<file path="config.mk">
export PLATFORM = asap7
export DESIGN_NAME = farrow_phase_ctrl_flat
export DESIGN_NICKNAME = d
export VERILOG_FILES = /design/src/rtl/farrow_phase_ctrl_if.sv /design/src/rtl/farrow_phase_ctrl.sv /design/src/flat_wrapper.sv
export SDC_FILE = /design/constraint.sdc
export NUM_CORES = 1
export LEC_CHECK = 0
export BUFFER_PORTS_ARGS = -buffer_cell BUFx2_ASAP7_75t_R
export CAP_MARGIN = 5
export CORE_MARGIN = 0.75
export CORE_UTILIZATION = 59
export CORNER = BC
export DETAILED_ROUTE_END_ITERATION = 10
export GPL_ROUTABILITY_DRIVEN = 0
export PLACE_DENSITY = 0.89
export SYNTH_ARGS = -nofsm -noshare
export SYNTH_HDL_FRONTEND = slang
export SYNTH_SLANG_ARGS = --single-unit
</file>
<file path="constraint.sdc">
# times in ps, capacitances in fF
create_clock -name clk -period 455 [get_ports clk]
set_input_delay 45.5 -clock clk [delete_from_list [all_inputs] [get_ports clk]]
set_output_delay 45.5 -clock clk [all_outputs]
set_load 5 [all_outputs]
</file>
<file path="src/rtl/farrow_phase_ctrl_if.sv">
`default_nettype none
// ============================================================================
// Module  : farrow_phase_ctrl_if
// Brief   : Sample-in / window-out valid-ready bundle of the Farrow phase controller
// Revision: 1.0
// ============================================================================
interface farrow_phase_ctrl_if #(
    parameter int BITS = 16,
    parameter int TAPS = 6
);
    logic                 s_valid;
    logic                 s_ready;
    logic [BITS-1:0]      s_data;
    logic                 m_valid;
    logic                 m_ready;
    logic [TAPS*BITS-1:0] m_window;
    logic [BITS-1:0]      mu;

    // master: the controller itself; slave: sample source plus datapath
    modport master (
        input  s_valid, s_data, m_ready,
        output s_ready, m_valid, m_window, mu
    );

    modport slave (
        output s_valid, s_data, m_ready,
        input  s_ready, m_valid, m_window, mu
    );
endinterface
`default_nettype wire

</file>
<file path="src/rtl/farrow_phase_ctrl.sv">
`default_nettype none
// ============================================================================
// Module  : farrow_phase_ctrl
// Brief   : Flow-controlled sample window and fractional phase sequencer for Farrow
// Revision: 1.0
// ============================================================================
module farrow_phase_ctrl #(
    parameter int          BITS     = 16,
    parameter int          TAPS     = 6,
    parameter int          INT_BITS = 4,
    parameter int unsigned STEP     = 32'h0_8000
) (
    input  wire                 clk,
    input  wire                 rst_n,
    input  wire                 flush,
    farrow_phase_ctrl_if.master bus
);
    localparam int              c_w    = INT_BITS + BITS;
    localparam int              c_cw   = $clog2(TAPS + 1);
    localparam logic [c_w-1:0]  c_step = c_w'(STEP);

    if (TAPS < 2) begin : g_bad_taps
        $error("farrow_phase_ctrl: TAPS must be at least 2");
    end

    if ((STEP == 0) || (64'(STEP) > ((64'd1 << c_w) - (64'd1 << BITS)))) begin : g_bad_step
        $error("farrow_phase_ctrl: STEP out of range 0 < STEP <= 2^(INT_BITS+BITS)-2^BITS");
    end

    typedef enum logic [1:0] {
        ST_FILL    = 2'd0,
        ST_EMIT    = 2'd1,
        ST_ADVANCE = 2'd2
    } state_t;

    state_t               r_state,    w_state_nxt;
    logic [c_w-1:0]       r_acc,      w_acc_nxt;
    logic [c_cw-1:0]      r_fill_cnt, w_fill_nxt;
    logic [INT_BITS-1:0]  r_pend,     w_pend_nxt;
    logic [TAPS*BITS-1:0] r_window,   w_window_nxt;
    logic [BITS-1:0]      r_mu,       w_mu_nxt;
    logic                 r_m_valid,  w_m_valid_nxt;

    logic                 w_s_ready;
    logic                 w_accept;
    logic [c_w-1:0]       w_sum;
    logic [TAPS*BITS-1:0] w_shifted;

    assign w_s_ready = ((r_state == ST_FILL) || (r_state == ST_ADVANCE)) && !flush;
    assign w_accept  = bus.s_valid && w_s_ready;
    // acc holds only a fraction between outputs, so this sum cannot wrap
    assign w_sum     = r_acc + c_step;
    assign w_shifted = {r_window[(TAPS-1)*BITS-1:0], bus.s_data};

    always_ff @(posedge clk or negedge rst_n) begin
        if (!rst_n) begin
            r_state    <= ST_FILL;
            r_acc      <= '0;
            r_fill_cnt <= '0;
            r_pend     <= '0;
            r_window   <= '0;
            r_mu       <= '0;
            r_m_valid  <= 1'b0;
        end else begin
            r_state    <= w_state_nxt;
            r_acc      <= w_acc_nxt;
            r_fill_cnt <= w_fill_nxt;
            r_pend     <= w_pend_nxt;
            r_window   <= w_window_nxt;
            r_mu       <= w_mu_nxt;
            r_m_valid  <= w_m_valid_nxt;
        end
    end

    always_comb begin
        w_state_nxt  = r_state;
        w_acc_nxt    = r_acc;
        w_fill_nxt   = r_fill_cnt;
        w_pend_nxt   = r_pend;
        w_window_nxt = r_window;
        w_mu_nxt     = r_mu;

        if (flush) begin
            // mu is left alone: it only ever changes when a new output is issued
            w_state_nxt  = ST_FILL;
            w_acc_nxt    = '0;
            w_fill_nxt   = '0;
            w_pend_nxt   = '0;
            w_window_nxt = '0;
        end else begin
            unique case (r_state)
                ST_FILL: begin
                    if (w_accept) begin
                        w_window_nxt = w_shifted;
                        w_fill_nxt   = r_fill_cnt + c_cw'(1);
                        if (r_fill_cnt == c_cw'(TAPS - 1)) begin
                            w_state_nxt = ST_EMIT;
                            w_mu_nxt    = r_acc[BITS-1:0];
                        end
                    end
                end
                ST_EMIT: begin
                    if (r_m_valid && bus.m_ready) begin
                        if (w_sum[c_w-1:BITS] == '0) begin
                            w_acc_nxt = w_sum;
                            w_mu_nxt  = w_sum[BITS-1:0];
                        end else begin
                            w_pend_nxt  = w_sum[c_w-1:BITS];
                            w_acc_nxt   = {{INT_BITS{1'b0}}, w_sum[BITS-1:0]};
                            w_state_nxt = ST_ADVANCE;
                        end
                    end
                end
                ST_ADVANCE: begin
                    if (w_accept) begin
                        w_window_nxt = w_shifted;
                        w_pend_nxt   = r_pend - INT_BITS'(1);
                        if (r_pend == INT_BITS'(1)) begin
                            w_state_nxt = ST_EMIT;
                            w_mu_nxt    = r_acc[BITS-1:0];
                        end
                    end
                end
                default: begin
                    w_state_nxt = ST_FILL;
                end
            endcase
        end

        w_m_valid_nxt = (w_state_nxt == ST_EMIT);
    end

    assign bus.s_ready  = w_s_ready;
    assign bus.m_valid  = r_m_valid;
    assign bus.m_window = r_window;
    assign bus.mu       = r_mu;
endmodule
`default_nettype wire

</file>
<file path="src/flat_wrapper.sv">
// flat-port wrapper written by rule: the top's interface ports become plain ports
module farrow_phase_ctrl_flat 
#(
    parameter int          BITS     = 16,
    parameter int          TAPS     = 6,
    parameter int          INT_BITS = 4,
    parameter int unsigned STEP     = 32'h0_8000
)
  (clk, rst_n, flush, bus_s_valid, bus_s_data, bus_m_ready, bus_s_ready, bus_m_valid, bus_m_window, bus_mu);
  farrow_phase_ctrl_if #(.BITS(BITS), .TAPS(TAPS)) bus_i ();
  input  wire clk;
  input  wire rst_n;
  input  wire flush;
  input wire logic [$bits(bus_i.s_valid)-1:0] bus_s_valid;
  input wire logic [$bits(bus_i.s_data)-1:0] bus_s_data;
  input wire logic [$bits(bus_i.m_ready)-1:0] bus_m_ready;
  output wire logic [$bits(bus_i.s_ready)-1:0] bus_s_ready;
  output wire logic [$bits(bus_i.m_valid)-1:0] bus_m_valid;
  output wire logic [$bits(bus_i.m_window)-1:0] bus_m_window;
  output wire logic [$bits(bus_i.mu)-1:0] bus_mu;
  assign bus_i.s_valid = bus_s_valid;
  assign bus_i.s_data = bus_s_data;
  assign bus_i.m_ready = bus_m_ready;
  assign bus_s_ready = bus_i.s_ready;
  assign bus_m_valid = bus_i.m_valid;
  assign bus_m_window = bus_i.m_window;
  assign bus_mu = bus_i.mu;
  farrow_phase_ctrl #(.BITS(BITS), .TAPS(TAPS), .INT_BITS(INT_BITS), .STEP(STEP)) u_core (.clk(clk), .rst_n(rst_n), .flush(flush), .bus(bus_i));
endmodule
</file>
Word level (Yosys, flattened, before mapping)

Cells that the tools add are included.

Latch bits: 0
Memory bits (read-only): 0
Logic and storage cells: 75
Output and inout bits: 114
Bits in registers: 142
RAM bits: 0
Memories: 0
Input port bits: 21

Bitwise operators: 1
Reductions and logical operators: 20
Multiplexer cells: 30
Add/sub/neg operators: 3
Magnitude comparators: 0
Shifts and indexed selects: 0
Multipliers: 0
Equal/unequal tests: 14
Div/mod/pow operators: 0

Operator list:

| cell                     | count |
|---|---|
| $mux W96                 | 3 |
| $mux W16                 | 6 |
| $mux W20                 | 4 |
| $pmux W16 S3             | 1 |
| $add A20 B16 Y20 const B | 1 |
| $mux W4                  | 4 |
| $mux W2                  | 7 |
| $reduce_bool A2 Y1       | 5 |
| $mux W3                  | 3 |
| $ne A2 B1 Y1 const B     | 4 |
| $pmux W4 S2              | 1 |
| $reduce_and A8 Y1        | 1 |
| $ne A3 B2 Y1 const B     | 2 |
| $pmux W2 S3              | 1 |
| $reduce_and A2 Y1        | 3 |
| $reduce_bool A3 Y1       | 2 |
| $eq A2 B1 Y1 const B     | 2 |
| $eq A4 B1 Y1 const B     | 1 |
| $logic_not A4 Y1         | 1 |
| $ne A2 B2 Y1 const B     | 2 |
| $reduce_and A4 Y1        | 1 |
| $sub A4 B1 Y4 const B    | 1 |
| $add A3 B1 Y3 const B    | 1 |
| $eq A3 B3 Y1 const B     | 1 |
| 8 further kinds          | 10 |

Logic depth before layout (Yosys ltp)

Gate-level depths: netlist of the first run.

Depth after elaboration: 8
Mapped depth: 7
Gate-level depth less buffers: 5

Worst setup path before layout of the first run

Ideal clock, no wire load.

Path kind: reg2reg
From: register u_core.r_state[0]
To: register u_core.r_pend[3]
Library setup time: 14.6 ps
Buffers on the path: 1
Setup slack: 277.5 ps
Clock period less this slack: 177.5 ps
Cell stages (with the launch flop): 6
Arrival time: 162.9 ps
Required time: 440.4 ps
Cells stage by stage: DFFASRHQNx1 > BUFx2 > AND4x1 > AND3x1 > XNOR2x2 > AND2x2

Word-level cells in the longest chain between the ends: 6
Elaborated cells between the ends (all ways): 13
Classes of those cells: 5 x eq/ne; 2 x mux; 6 x reduce/logical

Ends and longest elaborated chain:

| item                                             | line                                             | source |
|---|---|---|
| start: declaration                               | farrow_phase_ctrl.sv:36                          | `state_t r_state, w_state_nxt;` |
| start signal: assignment                         | farrow_phase_ctrl.sv:65                          | `r_state <= w_state_nxt;` |
| $eq A2 B2 Y1 or $logic_not A2 Y1 (tied branches) | farrow_phase_ctrl.sv:49, farrow_phase_ctrl.sv:91 |  |
| $logic_or A1 B1 Y1                               | farrow_phase_ctrl.sv:49                          | `assign w_s_ready = ((r_state == ST_FILL) \|\| (r_state == ST_ADVANCE)) && !flush;` |
| $logic_and A1 B1 Y1                              | farrow_phase_ctrl.sv:49                          |  |
| $logic_and A1 B1 Y1                              | farrow_phase_ctrl.sv:50                          | `assign w_accept = bus.s_valid && w_s_ready;` |
| $ne A3 B2 Y1 (no line)                           | n/a                                              |  |
| $reduce_and A4 Y1 (no line)                      | n/a                                              |  |
| end signal: assignment                           | farrow_phase_ctrl.sv:68                          | `r_pend <= w_pend_nxt;` |
| end: declaration                                 | farrow_phase_ctrl.sv:39                          | `logic [INT_BITS-1:0] r_pend, w_pend_nxt;` |

Several ways; a longest one is shown, not always the timed one.
A chain may end at the register's enable or synchronous reset.

Worst setup path after layout of the first run

From: register u_core.r_state[0]
To: register u_core.r_window[9], in the netlist u_core.bus.m_window[9]

Word-level cells in the longest chain between the ends: 6
Elaborated cells between the ends (all ways): 9
Classes of those cells: 1 x eq/ne; 8 x reduce/logical

Ends and longest elaborated chain:

| item                                             | line                                             | source |
|---|---|---|
| $eq A2 B2 Y1 or $logic_not A2 Y1 (tied branches) | farrow_phase_ctrl.sv:49, farrow_phase_ctrl.sv:91 |  |
| $logic_or A1 B1 Y1                               | farrow_phase_ctrl.sv:49                          |  |
| $logic_and A1 B1 Y1                              | farrow_phase_ctrl.sv:49                          |  |
| $logic_and A1 B1 Y1                              | farrow_phase_ctrl.sv:50                          |  |
| $reduce_bool A2 Y1 (no line)                     | n/a                                              |  |
| $reduce_and A2 Y1 (no line) *                    | n/a                                              |  |
| end signal: assignment                           | farrow_phase_ctrl.sv:69                          | `r_window <= w_window_nxt;` |
| end: declaration                                 | farrow_phase_ctrl.sv:40                          | `logic [TAPS*BITS-1:0] r_window, w_window_nxt;` |

Mark *: on every way between the ends. The rest lies on a longest branch, timed or not.

==> results of run 1 <==
## routing by layer
layer  track usage, %  vias to the layer above  share of wire [%]  wire (µm)
M7                  0                        -                  0          0
M6                  0                        0                  0          0
M5               3.49                        0                3.6         49
M4               3.31                       78                 12        162
M3               20.1                      451                 49        659
M2               25.5                     2727                 35        471
M1                  -                     1872                  -          -
## flip-flops by register name, summed over array words and instances, names as in the netlist
signal               flops
u_core.r_pend            4
u_core.r_fill_cnt        3
u_core.r_state           2
u_core.bus.m_window     96
u_core.r_acc             1
u_core.bus.mu            1
## power by group through the flow
stage | Clock (W) | Sequential [W] | Combinational [W]
3_3_place_gp | 0 | 0.000251 | 0.000114
3_5_place_dp | 0 | 0.000252 | 0.000115
6_report | 0.000211 | 0.000245 | 0.000115
2_1_floorplan | 0 | 0.000249 | 0.0000903
4_1_cts | 0.000212 | 0.000245 | 0.000115
5_1_grt | 0.000221 | 0.000246 | 0.000121
## synthesized netlist by cell type (2+ instances only)
cell / n
DFFASRHQNx1: 107
INVx1: 106
OR3x1: 81
OAI21x1: 80
BUFx2: 47
AO21x1: 21
OA21x2: 20
AND2x2: 7
AND3x1: 6
AOI21x1: 5
NAND2x1: 4
XNOR2x2: 4
AND4x1: 2
AO221x1: 2
BUFx3: 2
NOR2x1: 2
## worst paths after layout
| check | start | to | slack [ps] |
|---|---|---|---|
| min in group asynchronous | rst_n | u_core.r_acc[15] | 32 |
| max in group asynchronous | rst_n | u_core.bus.m_window[84] | 333 |
| max | u_core.r_state[0] | u_core.bus.m_window[9] | 177 |
| min reg2reg | u_core.bus.m_window[6] | u_core.bus.m_window[22] | 37 |
| max reg2reg | u_core.r_state[0] | u_core.bus.m_window[9] | 177 |
| min | bus_s_data[13] | u_core.bus.m_window[13] | 9 |
## kinds of logic (layout without fill, tap and decap cells)
kind of cell,after synthesis,count (layout),share of synthesized area (%)
compound gates,129,129,19.4
buf+inv,156,245,11.4
flops,107,107,55.5
simple gates,105,105,12.7
other cells,2,122,0.120
xor+xnor,4,4,0.878
## worst max-delay path: cells and delay by family, from the launching register on
family,cells,cell delay [ps]
AND/OR/NAND/NOR,1,64
AO/OA/AOI/OAI,1,31
flip-flops,1,72
buffers and inverters,2,77
## layout make-up
type,count,area (µm²),share of cell area [%]
flip-flops and latches,107,40.6,46.0
multi-input cells,238,24.2,27.4
repair buffers,123,9.14,10.4
tie cells,122,5.34,6.05
inverters,107,4.71,5.34
well taps,80,2.33,2.65
clock buffers,13,1.74,1.97
clock inverters,2,0.175,0.198
## through the flow
stage	setup slack (ps)	instance area, µm²
3_5_place_dp	177	86.2
6_report	177	88.2
3_3_place_gp	182	86.2
5_1_grt	168	88.2
2_1_floorplan	278	78.3
4_1_cts	181	88.2
==> impl_metrics.ini, run 1 <==
[outcome]
status = finished, final reports clean

[timing]
skew_ps = 3.35
final-max-slew-violation-count = 0
period_minus_slack_ps = 278
finalCritPeriodShare_pct = 61.1
setup_violations = 0
hold_viol = 0
grt_setup_unrepaired = no
fin_hold_ws_ps = 8.53
fin_setup_tns_ps = 0
tightestPinTransition_ps = 220
fmax_ghz = 3.60
slew_headroom_pct = 31.2

[yosys]
netlist_area_um2 = 73.1
ys_ff_latch = 107
synth-seq-area-share_pct = 55.5
synth_top_cell_by_area = DFFASRHQNx1
synth_area_leaders = DFFASRHQNx1, OAI21x1, OR3x1
avgSynthCellArea_um2 = 0.145
synth_top_area_share_pct = 55.5
ys_warn_count = 1
synth-main-ff-cell = DFFASRHQNx1
ys_async_sr_fraction_pct = 100
synthesis.instances = 503
synth_cell_type_count = 23

[clock_tree]
cts_resized = 0
htreeDepth = 3
clk_latency_ps = 49
cts_tree = done
numCtsBuffers = 9
cts_setup_buffers = 0
cts_hold_buffers = 0
cts_sinks = 107
cts_buffer_depth = 2
cts-root-buf = BUFx4
path_clk_slew_ps = 21

[floorplan]
rows = 40
ios = 135
die_x_um = 12.6
initial_utilization_pct = 61.1
die_y_um = 12.6
dieArea_um2 = 159
design.core.area_um2 = 120

[flow_run]
maxCapViolCount = 0

[global_route]
grt_use_total_pct = 10.5
grt_max_degree = 86
grt_pass1_wl_um = 2260
grt_pass1_vias = 4804
grt-ovfl-total = 0

[critical_path]
worst-endpoint-required_ps = 500
startpoint_type = register
critPathCaptureType = register
arrival_ps = 323
criticalPathCategory = register to register
r2r_cells = 4
worstPathCellList = INVx3 > OR3x4 > BUFx3 > OA21x2
critical-path-max-stage-delay_ps = 72
worstPathMaxFanout = 59
slowest_stage = DFFASRHQNx1

[worst_hold_path]
whs_path_depth = 2
hold_path.class = input port to register

[placed_design]
portBuffers = 119
dp_hpwl_um = 954
dp_cells = 777

[cells_and_area]
synthToLayoutAreaGrowth_pct = 20.7
fin_cells = 792
drive_above_1_share_pct = 24.3
final_common_cell = BUFx2
insertedDiodeCount = 0
final_cell_mix = BUFx2, DFFASRHQNx1, TIEHIx1
n_fill_cell = 604
layout.nets = 729
fin_util_pct = 73.7

[detailed_routing]
wl_per_cell_um = 1.70
routed_wl_um = 1340
ant_nets = 0
post_drt_via_cell_ratio = 6.47
num_vias = 5128
first_iter_violations = 252
drc_errors = 0
dr.pass1.iters = 4

[power]
p_clk_share_pct = 36.9
seqPwrFrac_pct = 42.9
internal_power_w = 0.000365
total_power_w = 0.000571
p_comb_share_pct = 20.2
peakVddDrop_mv = 2.99
swShare_pct = 36.1
p_switching_w = 0.000206
p_per_area_nw_per_um2 = 6480
leakage_nw = 37.2
Power figures use the tool's default switching activity.
==> inputs of run 2 (changes only) <==
- CORE_UTILIZATION: 59 -> 55
- PLACE_DENSITY: 0.89 -> 0.84
- clock period: 455 -> 290 ps (I/O delays scaled with it)
==> run 2 against run 1 <==
Effect of this change: the run now ends with hold timing unresolved; clock skew grew 0.067 ps; via count grew 2.6%; non-clock buffer count grew 23; sequential power grew 57%; cell area grew 1.9%; critical endpoint is now u_core.bus.m_window[8]; largest cell class unchanged; largest power group unchanged; highest routed layer unchanged.
==> impl_metrics.ini, run 2 (same netlist as run 1, synthesis figures left out) <==
[cells_and_area]
largest_reg_flops = 96
synthToLayoutAreaGrowth_pct = 23.0
final_common_cell = BUFx2
regArea_um2 = 40.6
drive_above_1_share_pct = 26.6
insertedDiodeCount = 0
layout.nets = 752
final_cell_mix = BUFx2, DFFASRHQNx1, TIEHIx1
multiInputGateArea_um2 = 24.2
final_area_um2 = 89.8
n_fill_cell = 674

[flow_run]
maxCapViolCount = 0

[detailed_routing]
drc_errors = 0
ant_nets = 0
post_drt_via_cell_ratio = 6.43
routed_wl_um = 1400
num_vias = 5260
wl_per_cell_um = 1.71
first_iter_violations = 213
dr.pass1.iters = 4

[critical_path]
arrival_ps = 259
slowest_stage = DFFASRHQNx1
regToRegStartpoint = u_core.r_state[0]
critical-path-max-stage-delay_ps = 72
worstPathCellList = AND3x2 > BUFx3 > AO21x1 > OA21x2
critPathCaptureType = register
crit_path_start = u_core.r_state[0]
regToRegSetupSlack_ps = 66
worst-endpoint-required_ps = 325
criticalPathCategory = register to register
startpoint_type = register
worstPathMaxFanout = 55

[floorplan]
die_y_um = 13.0
initial_utilization_pct = 56.0
dieArea_um2 = 170
ios = 135
rows = 42
design.core.area_um2 = 130
die_x_um = 13.0

[clock_tree]
cts_sinks = 107
cts_setup_buffers = 0
htreeDepth = 3
numCtsBuffers = 9
clk_latency_ps = 48
cts-root-buf = BUFx4
cts_buffer_depth = 2
cts_tree = done
path_clk_slew_ps = 21

[timing]
fmax_ghz = 4.47
setup_ws_ps = 66.4
grt_setup_unrepaired = no
slew_headroom_pct = 31.6
skew_ps = 3.42
setup_violations = 0
hold_viol = 1
finalCritPeriodShare_pct = 77.1
period_minus_slack_ps = 224
tightestPinTransition_ps = 219
fin_hold_ws_ps = -0.290
fin_setup_tns_ps = 0
final-max-slew-violation-count = 0

[worst_hold_path]
hold_path.class = input port to async pin

[placed_design]
place_ws_ps = 71.0
dp_hpwl_um = 984
portBuffers = 119
placed_area_um2 = 86.9

[power]
leakage_nw = 38.3
peakVddDrop_mv = 3.82
p_per_area_nw_per_um2 = 9730

[global_route]
grt_pass1_vias = 5059
grt-ovfl-total = 0
grt_use_total_pct = 10.5
grt_pass1_wl_um = 2320
grt_max_degree = 85

[outcome]
status = finished with violations
violations = hold timing
==> run 2: cell count changes in the layout (fill, tap and decap cells not counted) <==
cell,change
BUFx12,-2
BUFx2,+19
BUFx3,+3
BUFx6f,+2
BUFx8,+1
INVx3,-1
==> run 2: area by class of cell <==
type / count / share of cell area [%]
timing repair buffer: 146 / 12.3
sequential: 107 / 45.1
tie: 122 / 5.94
clock buffer: 13 / 1.69
tap: 84 / 2.73
clock inverter: 1 / 0.114
multi-input combinational: 238 / 26.9
inverter: 107 / 5.24
==> run 2: critical path: cells and delay by family, from the launching register on <==
| family | cells | cell delay, ps |
|---|---|---|
| AND/OR/NAND/NOR | 1 | 35 |
| flip-flops | 1 | 72 |
| buffers and inverters | 1 | 39 |
| AO/OA/AOI/OAI | 2 | 39 |
==> run 2: metrics by stage <==
step / total power [W] / std cells / util (%)
floorplan: 0.000532 / 623 / -
global placement: 0.000576 / 786 / 66.6
detailed placement: 0.000579 / 786 / 66.6
CTS: 0.000875 / 818 / 68.9
global route: 0.000900 / 818 / 68.9
finish: 0.000874 / 818 / 68.9
==> run 2: metal layers <==
layer,GRT usage (%),routed length (µm)
M2,23.4,476
M3,22.4,725
M4,3.10,147
M5,2.74,48
M6,0,0
M7,0,0
==> run 2: report_power, final <==
group | switching (W) | internal (W)
clock network | 0.000172 | 0.000128
registers | 0.0000234 | 0.000360
logic | 0.000129 | 0.0000618
total | 0.000324 | 0.000550
==> run 2: final timing paths <==
path,end,cells after the start
worst max register to register,u_core.bus.m_window[8],4
worst min-delay path,u_core.r_fill_cnt[2],1
max in group asynchronous,u_core.bus.m_window[32],2
worst min register to register,u_core.bus.m_window[27],1
min in group clk,u_core.bus.m_window[12],3
worst max-delay path,u_core.bus.m_window[8],4
==> run 2: repair_timing <==
item | CTS | global route
hold buffers | 18 | 0
hold endpoints to repair | 17 | 0
setup endpoints to repair | 0 | 0
resized for setup | 0 | 0
==> inputs of run 3 (changes only) <==
- CORE_UTILIZATION: 55 -> 49
- PLACE_DENSITY: 0.84 -> 0.79
- clock period: 290 -> 200 ps (I/O delays scaled with it)
==> run 3 against run 2 <==
Effect of this change: setup slack worse by 94 ps; sequential share of layout area down 1.3 points; cell area up 3.0%; highest routed layer unchanged; first-iteration DRC count down 16%; combinational power up 52%; die area up 11%; largest power group unchanged; the run ends with setup timing unresolved; largest cell class unchanged; core utilization down 6.5 points; critical path type unchanged; clock-buffer cell count up 2.
==> impl_metrics.ini, run 3 (same netlist as run 1, synthesis figures left out) <==
[timing]
fmax_ghz = 4.40
tightestPinTransition_ps = 198
period_minus_slack_ps = 227
finalCritPeriodShare_pct = 114
final-max-slew-violation-count = 0
setup_ws_ps = -27.2
setup_violations = 66
skew_ps = 3.21
slew_headroom_pct = 38.0
hold_viol = 0
fin_hold_ws_ps = 3.37
grt_setup_unrepaired = no

[power]
p_per_area_nw_per_um2 = 14400
peakVddDrop_mv = 5.91
leakage_nw = 40.6
total_power_w = 0.00134

[global_route]
grt-ovfl-total = 0
grt_pass1_wl_um = 2410
grt_pass1_vias = 5071
grt_max_degree = 97
grt_use_total_pct = 9.63

[critical_path]
critPathCaptureType = register
worstPathCellList = BUFx3 > AND3x2 > BUFx24 > OR3x1 > OAI21x1
criticalPathCategory = register to register
critical-path-max-stage-delay_ps = 46
startpoint_type = register
worst-endpoint-required_ps = 234
worstPathMaxFanout = 72
arrival_ps = 261
regToRegSetupSlack_ps = -27
slowest_stage = DFFASRHQNx1

[cells_and_area]
final_cell_mix = BUFx2, DFFASRHQNx1, TIEHIx1
fin_util_pct = 62.4
layout.nets = 773
final_common_cell = BUFx2
n_fill_cell = 770
synthToLayoutAreaGrowth_pct = 26.7
largest_reg_flops = 96
insertedDiodeCount = 0
drive_above_1_share_pct = 28.7
fin_cells = 846

[detailed_routing]
wl_m2_um = 531
wl_per_cell_um = 1.70
dr.pass1.iters = 4
post_drt_via_cell_ratio = 6.31
drc_errors = 0
first_iter_violations = 179
ant_nets = 0
routed_wl_um = 1440
num_vias = 5335
wl_m3_um = 710
m4_length_um = 142

[floorplan]
ios = 135
die_x_um = 13.7
design.core.area_um2 = 148
dieArea_um2 = 188
rows = 45
initial_utilization_pct = 49.3
die_y_um = 13.7

[clock_tree]
cts_buffer_depth = 2
cts_sinks = 107
path_clk_slew_ps = 21
clk_latency_ps = 49
cts-root-buf = BUFx4
htreeDepth = 3
cts_tree = done
cts_resized = 0
numCtsBuffers = 9

[outcome]
status = finished with violations
violations = setup timing

[placed_design]
dp_hpwl_um = 989
portBuffers = 119
place_ws_ps = 14.9
dp_cells = 794

[flow_run]
maxCapViolCount = 0

[worst_hold_path]
hold_path.class = input port to register
run 3: cell count changes in the layout (fill, tap and decap cells not counted), sizes merged:
cell	delta
BUF	+23
INV	-1
run 3: worst paths after layout:
check	start	end	depth (start not counted)
max	u_core.r_state[0]	u_core.bus.m_window[69]	5
min	flush	u_core.r_state[1]	3
max reg2reg	u_core.r_state[0]	u_core.bus.m_window[69]	5
min reg2reg	u_core.bus.m_window[5]	u_core.bus.m_window[21]	1
max in group asynchronous	rst_n	u_core.bus.m_window[25]	4
min in group asynchronous	rst_n	u_core.bus.m_window[73]	4
run 3: what timing repair did:
item | in CTS | in global routing
hold endpoints to repair | 41 | 0
hold buffers | 36 | 0
setup buffers | 0 | 1
setup endpoints to repair | 0 | 46
run 3: final cells by class:
type | count | area, µm² | share of cell area (%)
Inverter | 107 | 4.71 | 5.09
Clock buffer | 15 | 1.94 | 2.10
Multi-Input combinational cell | 238 | 24.2 | 26.1
Tie cell | 122 | 5.34 | 5.77
Tap cell | 90 | 2.62 | 2.84
Timing Repair Buffer | 167 | 13.2 | 14.3
Sequential cell | 107 | 40.6 | 43.8
run 3: critical path, delay by kind of cell (launching register included):
family | cells | cell delay (ps)
AOI/OAI and AO/OA | 1 | 7
and+or+nand+nor | 2 | 62
buffers and inverters | 2 | 47
DFF | 1 | 46
run 3: report_power, final:
| part | switching, W | internal [W] |
|---|---|---|
| combinational | 0.000189 | 0.0000997 |
| clock | 0.000246 | 0.000244 |
| sequential | 0.0000334 | 0.000523 |
| total | 0.000469 | 0.000866 |
run 3: per-layer routing:
layer / global-route usage, % / vias up / share of wire, %
M3: 18.4 / 397 / 49
M4: 2.65 / 77 / 9.9
M7: 0 / - / 0
M6: 0 / 0 / 0
M5: 3.35 / 0 / 3.6
M2: 23.0 / 2901 / 37
M1: - / 1960 / -
run 3: metrics by stage:
step                TNS, ps  instance area, µm²
floorplan                 0                78.3
global placement          0                87.9
detailed placement        0                87.9
CTS                       0                92.5
global route              0                92.6
finish                -1117                92.6
